`config.mk`:
```
export PLATFORM = ihp-sg13g2
export DESIGN_NAME = fp32_mul_pipe
export DESIGN_NICKNAME = d
export VERILOG_FILES = /design/src/rtl/fp32_pkg.sv /design/src/rtl/fp32_classify.sv /design/src/rtl/fp32_mul_pipe.sv
export SDC_FILE = /design/constraint.sdc
export NUM_CORES = 2
export LEC_CHECK = 0
export ABC_AREA = 1
export BUFFER_PORTS_ARGS = -buffer_cell sg13g2_buf_4
export CAP_MARGIN = 20
export CORE_MARGIN = 25
export CORE_UTILIZATION = 38
export DETAILED_ROUTE_END_ITERATION = 10
export PLACE_DENSITY = 0.55
export SYNTH_ARGS = -nofsm -noshare
export SYNTH_HDL_FRONTEND = slang
export SYNTH_SLANG_ARGS = --single-unit
```
`constraint.sdc`:
```
create_clock -name clk -period 9.6 [get_ports clk]
set_input_delay 1.92 -clock clk [delete_from_list [all_inputs] [get_ports clk]]
set_output_delay 1.92 -clock clk [all_outputs]
set_load 0.05 [all_outputs]
```
`src/rtl/fp32_pkg.sv`:
```
// Shared constants and operand classification for the FP32 tap multiplier.
package fp32_pkg;
  localparam int FP_EXP_W = 8;
  localparam int FP_MAN_W = 23;
  localparam int BIAS     = 127;
  localparam int EXP_MAX  = 255;
  localparam logic [31:0] QNAN = 32'h7FC00000;

  typedef enum logic [1:0] {ZERO, NORM, INF, NAN} fp_cls_t;
endpackage

```
`src/rtl/fp32_classify.sv`:
```
// Combinational unpack of one float word: sign, exponent, 24-bit mantissa, class.
module fp32_classify
  import fp32_pkg::*;
#(
  parameter int EXP_W = FP_EXP_W,
  parameter int MAN_W = FP_MAN_W
) (
  input  logic [EXP_W+MAN_W:0] w,
  output logic                 sgn,
  output logic [EXP_W-1:0]     exp,
  output logic [MAN_W:0]       mant,
  output fp_cls_t              cls
);
  always_comb begin
    sgn  = w[EXP_W+MAN_W];
    exp  = w[MAN_W +: EXP_W];
    mant = {1'b1, w[MAN_W-1:0]};
    // Denormals are flushed: exponent 0 is zero regardless of mantissa
    if (exp == '0)       cls = ZERO;
    else if (&exp)       cls = (w[MAN_W-1:0] == '0) ? INF : NAN;
    else                 cls = NORM;
  end
endmodule

```
`src/rtl/fp32_mul_pipe.sv`:
```
// 3-stage FP32 multiplier (truncate, FTZ) with a single global stall enable.
module fp32_mul_pipe
  import fp32_pkg::*;
#(
  parameter int EXP_W       = FP_EXP_W,
  parameter int MAN_W       = FP_MAN_W,
  parameter bit SIGNED_ZERO = 1'b0
) (
  input  logic                 clk,
  input  logic                 rst,
  input  logic [EXP_W+MAN_W:0] a,
  input  logic [EXP_W+MAN_W:0] b,
  input  logic                 in_valid,
  output logic                 in_ready,
  output logic [EXP_W+MAN_W:0] p,
  output logic                 out_valid,
  input  logic                 out_ready
);
  localparam int W      = 1 + EXP_W + MAN_W;
  localparam int MW     = MAN_W + 1;
  localparam int PW     = 2 * MW;
  localparam int EW     = EXP_W + 2;
  localparam int EBIAS  = (1 << (EXP_W - 1)) - 1;
  localparam int EMAX   = (1 << EXP_W) - 1;
  localparam int STAGES = 3;
  localparam logic [W-1:0] QNAN_W = {1'b0, {EXP_W{1'b1}}, 1'b1, {(MAN_W-1){1'b0}}};

  typedef struct packed {
    logic             s, nan, inf, zero;
    logic [EXP_W-1:0] ea, eb;
    logic [MW-1:0]    ma, mb;
  } s1_t;

  typedef struct packed {
    logic                 s, nan, inf, zero;
    logic signed [EW-1:0] e;
    logic [PW-1:0]        m;
  } s2_t;

  logic [STAGES:0] vld_pipe;
  logic            en;
  s1_t             s1_d, s1_q;
  s2_t             s2_d, s2_q;
  logic [W-1:0]    p_d;

  logic             sa, sb;
  logic [EXP_W-1:0] ea, eb;
  logic [MW-1:0]    ma, mb;
  fp_cls_t          ca, cb;

  assign en          = ~vld_pipe[STAGES] | out_ready;
  assign in_ready    = en;
  assign vld_pipe[0] = in_valid;
  assign out_valid   = vld_pipe[STAGES];

  fp32_classify #(.EXP_W(EXP_W), .MAN_W(MAN_W)) u_cls_a (.w(a), .sgn(sa), .exp(ea), .mant(ma), .cls(ca));
  fp32_classify #(.EXP_W(EXP_W), .MAN_W(MAN_W)) u_cls_b (.w(b), .sgn(sb), .exp(eb), .mant(mb), .cls(cb));

  // S1: resolve the special-case flags up front so later stages only carry three bits
  always_comb begin
    s1_d      = '0;
    s1_d.s    = sa ^ sb;
    s1_d.nan  = (ca == NAN) || (cb == NAN) ||
                (ca == INF && cb == ZERO) || (ca == ZERO && cb == INF);
    s1_d.inf  = (ca == INF) || (cb == INF);
    s1_d.zero = (ca == ZERO) || (cb == ZERO);
    s1_d.ea   = ea;
    s1_d.eb   = eb;
    s1_d.ma   = ma;
    s1_d.mb   = mb;
  end

  // S2: full-width product and unbiased-sum exponent with headroom for sign/overflow
  always_comb begin
    s2_d      = '0;
    s2_d.s    = s1_q.s;
    s2_d.nan  = s1_q.nan;
    s2_d.inf  = s1_q.inf;
    s2_d.zero = s1_q.zero;
    s2_d.e    = {2'b00, s1_q.ea} + {2'b00, s1_q.eb} - EW'(EBIAS);
    s2_d.m    = PW'(s1_q.ma) * PW'(s1_q.mb);
  end

  // S3: normalise by at most one place, truncate, then apply result priority
  logic                 mtop;
  logic signed [EW-1:0] ne;
  logic [MAN_W-1:0]     frac;
  logic [W-1:0]         zero_w;

  always_comb begin
    mtop   = s2_q.m[PW-1];
    ne     = s2_q.e + EW'(mtop);
    frac   = mtop ? s2_q.m[PW-2 -: MAN_W] : s2_q.m[PW-3 -: MAN_W];
    zero_w = {SIGNED_ZERO & s2_q.s, {(W-1){1'b0}}};
    if (s2_q.nan)                       p_d = QNAN_W;
    else if (s2_q.inf)                  p_d = {s2_q.s, {EXP_W{1'b1}}, {MAN_W{1'b0}}};
    else if (s2_q.zero)                 p_d = zero_w;
    else if (ne >= $signed(EW'(EMAX)))  p_d = {s2_q.s, {EXP_W{1'b1}}, {MAN_W{1'b0}}};
    else if (ne <= 0)                   p_d = zero_w;
    else                                p_d = {s2_q.s, ne[EXP_W-1:0], frac};
  end

  always_ff @(posedge clk) begin
    if (rst) begin
      vld_pipe[STAGES:1] <= '0;
      s1_q               <= '0;
      s2_q               <= '0;
      p                  <= '0;
    end else if (en) begin
      vld_pipe[STAGES:1] <= vld_pipe[STAGES-1:0];
      s1_q               <= s1_d;
      s2_q               <= s2_d;
      p                  <= p_d;
    end
  end
endmodule

```
`ihp-sg13g2_excerpts/config.mk`:
```
# Excerpt of ihp-sg13g2/config.mk
# A value set with ?= is a default, which the design's own settings replace.
export DONT_USE_CELLS += \
sg13g2_lgcp_1 \
sg13g2_sighold \
sg13g2_slgcp_1 \
sg13g2_dfrbp_2
export CORE_MARGIN ?= 17.5
export PLACE_DENSITY ?= 0.65
export MIN_ROUTING_LAYER    ?= Metal2
export MAX_ROUTING_LAYER    ?= Metal5
```
`ihp-sg13g2_excerpts/tech.lef`:
```
# Excerpt of ihp-sg13g2/lef/sg13g2_tech.lef
LAYER Metal2
  TYPE ROUTING ;
  DIRECTION VERTICAL ;
  PITCH 0.48 ;
  WIDTH 0.20 ;
END Metal2
LAYER Metal3
  TYPE ROUTING ;
  DIRECTION HORIZONTAL ;
  PITCH 0.42 ;
  WIDTH 0.20 ;
END Metal3
LAYER Metal4
  TYPE ROUTING ;
  DIRECTION VERTICAL ;
  PITCH 0.48 ;
  WIDTH 0.20 ;
END Metal4
LAYER Metal5
  TYPE ROUTING ;
  DIRECTION HORIZONTAL ;
  PITCH 0.42 ;
  WIDTH 0.20 ;
END Metal5
# Excerpt of ihp-sg13g2/lef/sg13g2_stdcell.lef
SITE CoreSite
  CLASS CORE ;
  SIZE 0.48 BY 3.78 ;
END CoreSite
```
`ihp-sg13g2_excerpts/setRC.tcl`:
```
# Excerpt of ihp-sg13g2/setRC.tcl
# kohm/um and pF/um, for estimates until the routed wires are extracted.
set_layer_rc -layer Metal2 -resistance 2.53519E-03 -capacitance 1.69121E-04
set_layer_rc -layer Metal3 -resistance 1.54329E-03 -capacitance 1.82832E-04
set_layer_rc -layer Metal4 -resistance 6.31424E-04 -capacitance 1.66454E-04
set_layer_rc -layer Metal5 -resistance 6.84051E-04 -capacitance 8.57431E-05
set_wire_rc -signal -resistance 2.07259E-03 -capacitance 1.73072E-04
set_wire_rc -clock -resistance 2.48603E-03 -capacitance 1.44812E-04
```
`ihp-sg13g2_excerpts/cells.lib`:
```
/* Parts of the Liberty data used for synthesis and timing (excerpt, values as in the source). It
   holds, for a selection of cell families, the type with the most instances after synthesis. It
   also covers part of the worst setup path after layout. Some of that path's arcs have their delay
   table, in full. Everything else is left out. */
/* ihp-sg13g2/lib/sg13g2_stdcell_typ_1p20V_25C.lib */
library (sg13g2_stdcell_typ_1p20V_25C) {
  delay_model : table_lookup;
  capacitive_load_unit (1,pf);
  leakage_power_unit : "1pW";
  time_unit : "1ns";
  voltage_unit : "1V";
  input_threshold_pct_fall : 50;
  input_threshold_pct_rise : 50;
  nom_temperature : 25;
  nom_voltage : 1.2;
  output_threshold_pct_fall : 50;
  output_threshold_pct_rise : 50;
  slew_lower_threshold_pct_fall : 20;
  slew_lower_threshold_pct_rise : 20;
  slew_upper_threshold_pct_fall : 80;
  slew_upper_threshold_pct_rise : 80;
  operating_conditions (sg13g2_stdcell_typ_1p20V_25C) {
    process : 1;
    temperature : 25;
    voltage : 1.2;
  }
  lu_table_template (TIMING_DELAY_7x7ds1) {
    variable_1 : input_net_transition;
    variable_2 : total_output_net_capacitance;
  }
  cell (sg13g2_a21oi_1) {
    area : 9.072;
    cell_leakage_power : 114.477;
    pin (Y) {
      direction : "output";
      function : "!((A1*A2)+B1)";
      max_capacitance : 0.3;
    }
    pin (A1) {
      direction : "input";
      capacitance : 0.00301392;
    }
    pin (A2) {
      direction : "input";
      capacitance : 0.00304949;
    }
    pin (B1) {
      direction : "input";
      capacitance : 0.00287829;
    }
  }
  cell (sg13g2_a21oi_2) {
    area : 14.5152;
    pin (Y) {
      direction : "output";
      function : "!((A1*A2)+B1)";
      max_capacitance : 0.6;
      timing () {
        related_pin : "A1";
        timing_sense : negative_unate;
        timing_type : combinational;
        cell_fall (TIMING_DELAY_7x7ds1) {
          index_1 ("0.0186, 0.0966, 0.174, 0.3294, 0.6408, 1.263, 2.5074");
          index_2 ("0.001, 0.0468, 0.078, 0.1296, 0.216, 0.36, 0.6");
          values ( \
            "0.0360945, 0.133629, 0.197825, 0.303535, 0.480483, 0.774502, 1.26474", \
            "0.0637239, 0.17566, 0.240317, 0.346135, 0.522742, 0.817585, 1.30751", \
            "0.0806653, 0.212489, 0.280869, 0.38807, 0.564745, 0.85905, 1.34941", \
            "0.103948, 0.270867, 0.350547, 0.467041, 0.647822, 0.942339, 1.43191", \
            "0.136403, 0.357858, 0.45845, 0.598073, 0.801582, 1.10925, 1.60085", \
            "0.179835, 0.48178, 0.614215, 0.795996, 1.04603, 1.40259, 1.93011", \
            "0.237309, 0.647697, 0.831107, 1.07427, 1.40553, 1.85557, 2.48591" \
          );
        }
      }
    }
    pin (A1) {
      direction : "input";
      capacitance : 0.00581304;
    }
    pin (A2) {
      direction : "input";
      capacitance : 0.00608028;
    }
    pin (B1) {
      direction : "input";
      capacitance : 0.00564011;
    }
  }
  cell (sg13g2_buf_1) {
    area : 7.2576;
    pin (X) {
      direction : "output";
      function : "A";
      max_capacitance : 0.3;
      timing () {
        related_pin : "A";
        timing_sense : positive_unate;
        timing_type : combinational;
        cell_rise (TIMING_DELAY_7x7ds1) {
          index_1 ("0.0186, 0.0966, 0.174, 0.3294, 0.6408, 1.263, 2.5074");
          index_2 ("0.001, 0.0234, 0.039, 0.0648, 0.108, 0.18, 0.3");
          values ( \
            "0.0497009, 0.115315, 0.158891, 0.230819, 0.350969, 0.551218, 0.884669", \
            "0.0829743, 0.149228, 0.192875, 0.26469, 0.385024, 0.585176, 0.91895", \
            "0.103788, 0.170779, 0.214343, 0.286279, 0.406452, 0.606907, 0.940268", \
            "0.132908, 0.202704, 0.246186, 0.317797, 0.437829, 0.63809, 0.971759", \
            "0.172056, 0.249008, 0.292117, 0.363637, 0.483223, 0.683356, 1.01661", \
            "0.224761, 0.315172, 0.358203, 0.429152, 0.5489, 0.747993, 1.08054", \
            "0.295565, 0.406667, 0.45348, 0.525325, 0.64542, 0.845755, 1.1786" \
          );
        }
      }
    }
    pin (A) {
      direction : "input";
      capacitance : 0.00226339;
    }
  }
  cell (sg13g2_inv_1) {
    area : 5.4432;
    cell_leakage_power : 63.0032;
    pin (Y) {
      direction : "output";
      function : "!(A)";
      max_capacitance : 0.3;
    }
    pin (A) {
      direction : "input";
      capacitance : 0.00286745;
    }
  }
  cell (sg13g2_nand2_1) {
    area : 7.2576;
    cell_leakage_power : 81.2456;
    pin (Y) {
      direction : "output";
      function : "!(A*B)";
      max_capacitance : 0.3;
    }
    pin (A) {
      direction : "input";
      capacitance : 0.00288593;
    }
    pin (B) {
      direction : "input";
      capacitance : 0.00297812;
    }
  }
  cell (sg13g2_nand2_2) {
    area : 10.8864;
    pin (Y) {
      direction : "output";
      function : "!(A*B)";
      max_capacitance : 0.6;
      timing () {
        related_pin : "A";
        timing_sense : negative_unate;
        timing_type : combinational;
        cell_rise (TIMING_DELAY_7x7ds1) {
          index_1 ("0.0186, 0.0966, 0.174, 0.3294, 0.6408, 1.263, 2.5074");
          index_2 ("0.001, 0.0468, 0.078, 0.1296, 0.216, 0.36, 0.6");
          values ( \
            "0.0204448, 0.0866931, 0.130066, 0.201709, 0.321519, 0.521535, 0.854174", \
            "0.0389719, 0.129352, 0.17423, 0.246253, 0.366263, 0.566894, 0.898911", \
            "0.0479238, 0.162963, 0.213153, 0.287989, 0.408361, 0.608127, 0.94122", \
            "0.0586559, 0.215349, 0.278572, 0.365618, 0.493871, 0.696396, 1.0294", \
            "0.0700427, 0.290943, 0.376267, 0.490198, 0.644725, 0.866484, 1.20814", \
            "0.0791267, 0.387389, 0.510154, 0.665455, 0.870482, 1.14542, 1.53377", \
            "0.0791996, 0.503868, 0.678895, 0.90381, 1.19155, 1.56492, 2.05927" \
          );
        }
      }
    }
    pin (A) {
      direction : "input";
      capacitance : 0.00559162;
    }
    pin (B) {
      direction : "input";
      capacitance : 0.00571313;
    }
  }
  cell (sg13g2_nor2_1) {
    area : 7.2576;
    cell_leakage_power : 82.9235;
    pin (Y) {
      direction : "output";
      function : "!(A+B)";
      max_capacitance : 0.3;
    }
    pin (A) {
      direction : "input";
      capacitance : 0.00304068;
    }
    pin (B) {
      direction : "input";
      capacitance : 0.00291906;
    }
  }
  cell (sg13g2_xnor2_1) {
    area : 14.5152;
    cell_leakage_power : 194.767;
    pin (Y) {
      direction : "output";
      function : "!(A^B)";
      max_capacitance : 0.3;
    }
    pin (A) {
      direction : "input";
      capacitance : 0.00562179;
    }
    pin (B) {
      direction : "input";
      capacitance : 0.00508831;
    }
  }
}
```
---- After elaboration in Yosys (flattened, before gate mapping) ----
Index checks and enable logic that the tools add are counted.
cells by class
  $add $sub $neg .......................... 3
  multipliers ............................. 1
  bitwise gates (word level) .............. 3
  mux-type cells .......................... 12
  magnitude comparators ................... 2
  eq/ne operators ......................... 4
  reduce and logical (&&, ||, !) cells .... 15
operators by type and width
  operator                                                             count
  2-to-1 mux 32 bit                                                    5
  multiplier 24 x 24 -> 48 bit                                         1
  zero test 23 bit                                                     2
  2-to-1 mux 23 bit                                                    1
  zero test 8 bit                                                      2
  AND reduction 8 bit                                                  2
  adder 10 x 1 -> 10 bit                                               1
  greater-or-equal comparator 10 x 9 -> 1 bit (second input constant)  1
  less-or-equal comparator 10 x 1 -> 1 bit (second input constant)     1
  subtractor 9 x 7 -> 10 bit (second input constant)                   1
  adder 8 x 8 -> 9 bit                                                 1
  equality test 2 bit (second input constant)                          4
  2-to-1 mux 2 bit                                                     4
  logical OR 1 bit                                                     5
  zero test 2 bit                                                      2
  logical AND 1 bit                                                    2
  2-to-1 mux 1 bit                                                     2
  NOT 1 bit                                                            1
  OR 1 bit                                                             1
  bitwise XOR 1 bit                                                    1
storage, ports and cells
  output and inout port bits .............. 34
  logic and storage cells ................. 56
  input bits .............................. 68
  flip-flop bits (word level) ............. 165

---- Logic depth before layout (Yosys ltp) ----
  depth after elaboration ................. 8
  gate-level depth with buffers ........... 55
  gate-level depth less buffers ........... 53

---- Cells and area by module ----
Synthesis repeated with hierarchy kept, for this count alone.
unflattened totals
  cells, all modules ...................... 5450
  area total of the unflattened synthesis .. 56676.7 um^2
by module, submodules not included
  module         cells each  sequential area each (um^2)  area each (um^2)  times used
  fp32_mul_pipe  5306        6956.4                       55555.4           1
  fp32_classify  72          0.0                          560.6             2

---- Worst setup path after synthesis ----
OpenSTA, ideal clock, no wires.
  path kind ............................... input to output
  start ................................... input port out_ready
  end ..................................... output port in_ready
  path slack .............................. 5.208 ns
  required time ........................... 7.680 ns
  data arrival time ....................... 2.472 ns
  cell stages on the path ................. 5
  buffers on the path ..................... 3
  path through ............................ nor2b_1 -> buf_1 -> inv_1 -> buf_1 -> buf_1
on the way
  cells in the longest elaborated chain, start to end .. 1
RTL lines
  what             line                 text
  start, declared  fp32_mul_pipe.sv:17  input logic out_ready
  OR 1 bit         fp32_mul_pipe.sv:51  assign en = ~vld_pipe[STAGES] | out_ready;
  end, declared    fp32_mul_pipe.sv:14  output logic in_ready,
Every way passes these cells.

---- Final worst setup path ----
  start ................................... register s1_q[29] (netlist name)
  end ..................................... register s2_q[46] (netlist name)
on the way
  cells in the longest elaborated chain, start to end .. 1
RTL lines
  what                          line                  text
  start, declared               fp32_mul_pipe.sv:42   s1_t s1_d, s1_q;
  start signal, assigned        fp32_mul_pipe.sv:106  s1_q <= '0;
  start signal, assigned        fp32_mul_pipe.sv:111  s1_q <= s1_d;
  multiplier 24 x 24 -> 48 bit  fp32_mul_pipe.sv:81   s2_d.m = PW'(s1_q.ma) * PW'(s1_q.mb);
  end signal, assigned          fp32_mul_pipe.sv:107  s2_q <= '0;
  end signal, assigned          fp32_mul_pipe.sv:112  s2_q <= s2_d;
  end, declared                 fp32_mul_pipe.sv:43   s2_t s2_d, s2_q;
Every way passes these cells.
A chain may end at the register's enable or synchronous reset.

---- Cells and area after synthesis, for the excerpt's cell types ----
instances and area
  cell type         count  total area (um^2)
  nand2_1           1254   9101.0
  inv_1             638    3472.8
  xnor2_1           515    7475.3
  a21oi_1           459    4164.0
  nor2_1            362    2627.3
  buf_1             101    733.0
  nand2_2           46     500.8
  a21oi_2           2      29.0
  other types (24)  1733   24574.4
  total             5110   52677.6

---- Worst setup path after layout, arc by arc ----
Loads are pin plus wire capacitance. Wire resistance can move a delay away from a plain table lookup.
launch
  path kind ............................... register to register
  launch clock arrival .................... 0.2995 ns
arc by arc
  cell type       timing arc  transitions  wire delay to the input (ns)  slew at the input (ns)  fanout  load capacitance (pF)  cell delay (ns)  arrival at the output (ns)
  dfrbpq_1        CLK->Q      rise->rise   0.0000                        0.0223                  6       0.0306                 0.2431           0.5426
  buf_1           A->X        rise->rise   0.0004                        0.1297                  6       0.0419                 0.2095           0.7525
  buf_1           A->X        rise->rise   0.0003                        0.1761                  8       0.0573                 0.2645           1.0172
  nand2_1         B->Y        rise->fall   0.0015                        0.2378                  2       0.0092                 0.1312           1.1500
  xnor2_1         B->Y        fall->rise   0.0000                        0.0874                  2       0.0102                 0.1292           1.2793
  xnor2_1         B->Y        rise->rise   0.0001                        0.1163                  2       0.0096                 0.1355           1.4149
  xor2_1          B->X        rise->rise   0.0001                        0.1162                  3       0.0172                 0.2058           1.6208
  xnor2_1         B->Y        rise->rise   0.0002                        0.1675                  1       0.0036                 0.1277           1.7487
  nand2_1         A->Y        rise->fall   0.0000                        0.0830                  3       0.0154                 0.1192           1.8679
  nand2_1         A->Y        fall->rise   0.0002                        0.1052                  2       0.0191                 0.1159           1.9840
  xnor2_1         B->Y        rise->rise   0.0006                        0.1006                  3       0.0172                 0.1785           2.1631
  xnor2_1         A->Y        rise->rise   0.0002                        0.1746                  2       0.0114                 0.1678           2.3310
  (+23 left out)  -           -            -                             -                       -       -                      -                -
  nand2_2         A->Y        fall->rise   0.0001                        0.0519                  3       0.0165                 0.0542           4.2595
  nand2_2         A->Y        rise->fall   0.0002                        0.0541                  1       0.0063                 0.0500           4.3096
  nand2_2         A->Y        fall->rise   0.0001                        0.0367                  2       0.0128                 0.0432           4.3529
  nand2_2         A->Y        rise->fall   0.0001                        0.0445                  1       0.0063                 0.0471           4.4001
  nand2_2         A->Y        fall->rise   0.0001                        0.0369                  2       0.0098                 0.0386           4.4388
  nand2_1         A->Y        rise->fall   0.0001                        0.0418                  1       0.0066                 0.0615           4.5004
  nand2_2         A->Y        fall->rise   0.0001                        0.0512                  3       0.0201                 0.0599           4.5604
  nand2_2         A->Y        rise->fall   0.0002                        0.0596                  2       0.0069                 0.0532           4.6137
  nand2_1         A->Y        fall->rise   0.0001                        0.0392                  1       0.0063                 0.0448           4.6586
  nand2_2         A->Y        rise->fall   0.0000                        0.0466                  1       0.0062                 0.0476           4.7062
  nand2_2         A->Y        fall->rise   0.0001                        0.0352                  1       0.0072                 0.0340           4.7402
  a21oi_2         A1->Y       rise->fall   0.0001                        0.0394                  1       0.0017                 0.0451           4.7854
at the end point
  data arrival time ....................... 4.7854 ns
  required time ........................... 9.7701 ns
  path slack .............................. 4.9847 ns

==> results.cfg <==
[outcome]
outcome = complete, but fails checks
violations = fanout limit

[setup_path]
critPathLaunchType = register
max_stage_delay_ps = 260
endpoint_kind = register
crit_path_top_delay_cell = buf_1
r2r_start = s1_q[29]$_SDFFE_PP0P_
required_ps = 9770
cp-endpoint = s2_q[46]$_SDFFE_PP0P_
rrSetupSlack_ps = 4980
cp_common_cell = nand2_1
cp_max_fo = 8
setup.worst_path.start = s1_q[29]$_SDFFE_PP0P_
r2r-end = s2_q[46]$_SDFFE_PP0P_
rr_worst_depth = 46
crit_type = register to register
cp.arrival_ps = 4790

[sta]
rsz0062_at_grt = false
maxSlewViolCount = 0
finalHoldViolCount = 0
fmax_mhz = 216.7
tns_ps = 0
worstMarginPinSlew_ps = 1015
post-route-min-period_ps = 4615
worst_slack_ps = 4985
fin_crit_sh = 0.4808
drv_fanout = 1
max_slew_margin = 0.5951
setup_violations = 0
fin_skew_ps = 25.18

[pwr]
seqPwrFrac = 0.227
switching_share = 0.3873
p_comb_frac = 0.525
pwr-share-clk = 0.248
finalPower_uw = 4197
p_per_area_mw_per_mm2 = 74.41
power.switching_uw = 1626
peakVddDrop_v = 0.008709
power.internal_uw = 2566
cellLeakagePower_uw = 5.239

[die]
ios = 102
die_h_um = 422.3
tap_cells = 0
start_util = 0.3828
core_area_mm2 = 0.1376
die_area_mm2 = 0.1784
die_w_um = 422.3
rows = 98

[global_routing]
grt_pass1_wl_um = 183000
first_global_vias = 29425
track_usage = 0.08485
overflow = 0
antenna_found_initial = 0
grt_max_degree = 17

[placement]
place_congestion = 0.4823
dpl.hpwl_um = 100900
pre_cts_slack_ps = 4956
placedCellCount = 5341
io_buffers = 101

[clocking]
insertion_delay_ps = 320
numCtsBuffers = 49
cts_root_buf = buf_16
cts_setup_buffers = 0
ctsResizeCount = 0
clkTransAtPathRegs_ps = 20
cts_tree = done
cts_hold_buf = 0
cts_sinks = 141
cts.htree.levels = 5
cts_buffer_depth = 3

[cells_and_area]
fill_cells = 9274
final_cells = 5403
drive_above_1_share = 0.03739
layout.nets = 5460
post-route-util = 0.4098
area_delta_synth_final_pct = 7.068
antennaDiodeCount = 0

[synth]
synth_cell_types = 32
synth_top_area_cell = nand2_1
syn-instance-count = 5110
synthMostInstantiatedCell = nand2_1
synth_seq_area_share = 0.1311
synth_top_area_frac = 0.1728
synth_ff_type = dfrbpq_1
ys_ff_latch = 141
ys_top_cells_by_count = nand2_1, inv_1, xnor2_1, a21oi_1, xor2_1
synth_area_leaders = nand2_1, xnor2_1, dfrbpq_1, xor2_1, a21oi_1
yosys_warnings = 1
avgSynthCellArea_um2 = 10.31
syn_area_mm2 = 0.05268

[route]
drc = 0
vias_per_cell = 5.476
wirelength_um = 116800
wl_per_cell_um = 21.62
vias = 29586
ant_nets = 0
drtIter0Drc = 1336
first_pass_iters = 5

[hold_path]
hold_path.class = register to register

[run]
cap_violations = 0
[placed cells by master, fill, tap and decap left out, types with 101 or more instances in the layout]
cell type,synthesis,final
nand2_1,1254,1254
inv_1,638,651
xnor2_1,515,515
a21oi_1,459,459
xor2_1,391,391
nor2_1,362,362
o21ai_1,273,273
nand3_1,245,245
buf_1,101,220
nand2b_1,188,188
dfrbpq_1,141,141
tiehi,1,141
nor2b_1,110,110
buf_4,33,101
[layer usage]
metal | GRT usage | routed length [um] | up-vias
Metal1 | - | - | 16307
Metal2 | 0.2116 | 64330 | 12862
Metal3 | 0.1331 | 48590 | 415
Metal4 | 0.002346 | 3893 | 2
Metal5 | 0 | 10 | -
[power groups by stage]
stage               clock (uW)  combinational [uW]  sequential, uW
finish                    1040                2200             954
global route              1080                2470             962
CTS                       1050                2210             955
detailed placement           0                2200             960
global placement             0                2180             960
floorplan                    0                1800             959
[kinds of logic after synthesis]
family	Yosys count	share of synthesized area
and+or+nand+nor	2364	0.3549
other	1	0.0001378
xor gates and xnor gates	906	0.2496
DFF	141	0.1311
AOI/OAI and AO/OA	828	0.1477
buffers and inverters	870	0.1165
[worst max-delay path: cells and delay by family (launching register included)]
kind	cells	cell delay [ps]
buf+inv	2	470
xor+xnor	7	1120
simple gates	36	2600
compound gates	1	50
flops	1	240
[flip-flops by register name, indices dropped and copies added, names as in the netlist]
name	cells
vld_pipe	2
mtop	1
s1_q	67
p	32
out_valid	1
s2_q	38
[metrics by stage]
step | instance area, um2 | hold WS [ps]
3_3_place_gp | 54110 | 282.3
6_report | 56400 | 291.7
4_1_cts | 56400 | 293.2
2_1_floorplan | 53700 | 266.2
3_5_place_dp | 54110 | 286.5
5_1_grt | 56400 | 307.9
[worst min-delay path by stage]
stage	start	to	slack, ps	cells past startpoint
after floorplan	s2_q[61]$_SDFFE_PP0P_	s2_q[61]$_SDFFE_PP0P_	270	2
after global placement	vld_pipe[1]$_SDFFE_PP0P_	vld_pipe[1]$_SDFFE_PP0P_	280	2
after detailed placement	vld_pipe[1]$_SDFFE_PP0P_	vld_pipe[1]$_SDFFE_PP0P_	290	2
after CTS	vld_pipe[1]$_SDFFE_PP0P_	vld_pipe[1]$_SDFFE_PP0P_	290	2
after global routing	vld_pipe[1]$_SDFFE_PP0P_	vld_pipe[1]$_SDFFE_PP0P_	310	2
final	vld_pipe[1]$_SDFFE_PP0P_	vld_pipe[1]$_SDFFE_PP0P_	290	2
[final cells by class]
cell class	count	area, um2	share of cell area
Tie cell	141	1023	0.01814
Multi-Input combinational cell	4098	39630	0.7026
Clock buffer	49	2223	0.03941
Clock inverter	13	70.76	0.001255
Inverter	640	3487	0.06183
Sequential cell	141	6907	0.1225
Timing Repair Buffer	321	3063	0.05430
Power figures use the tool's default switching activity.
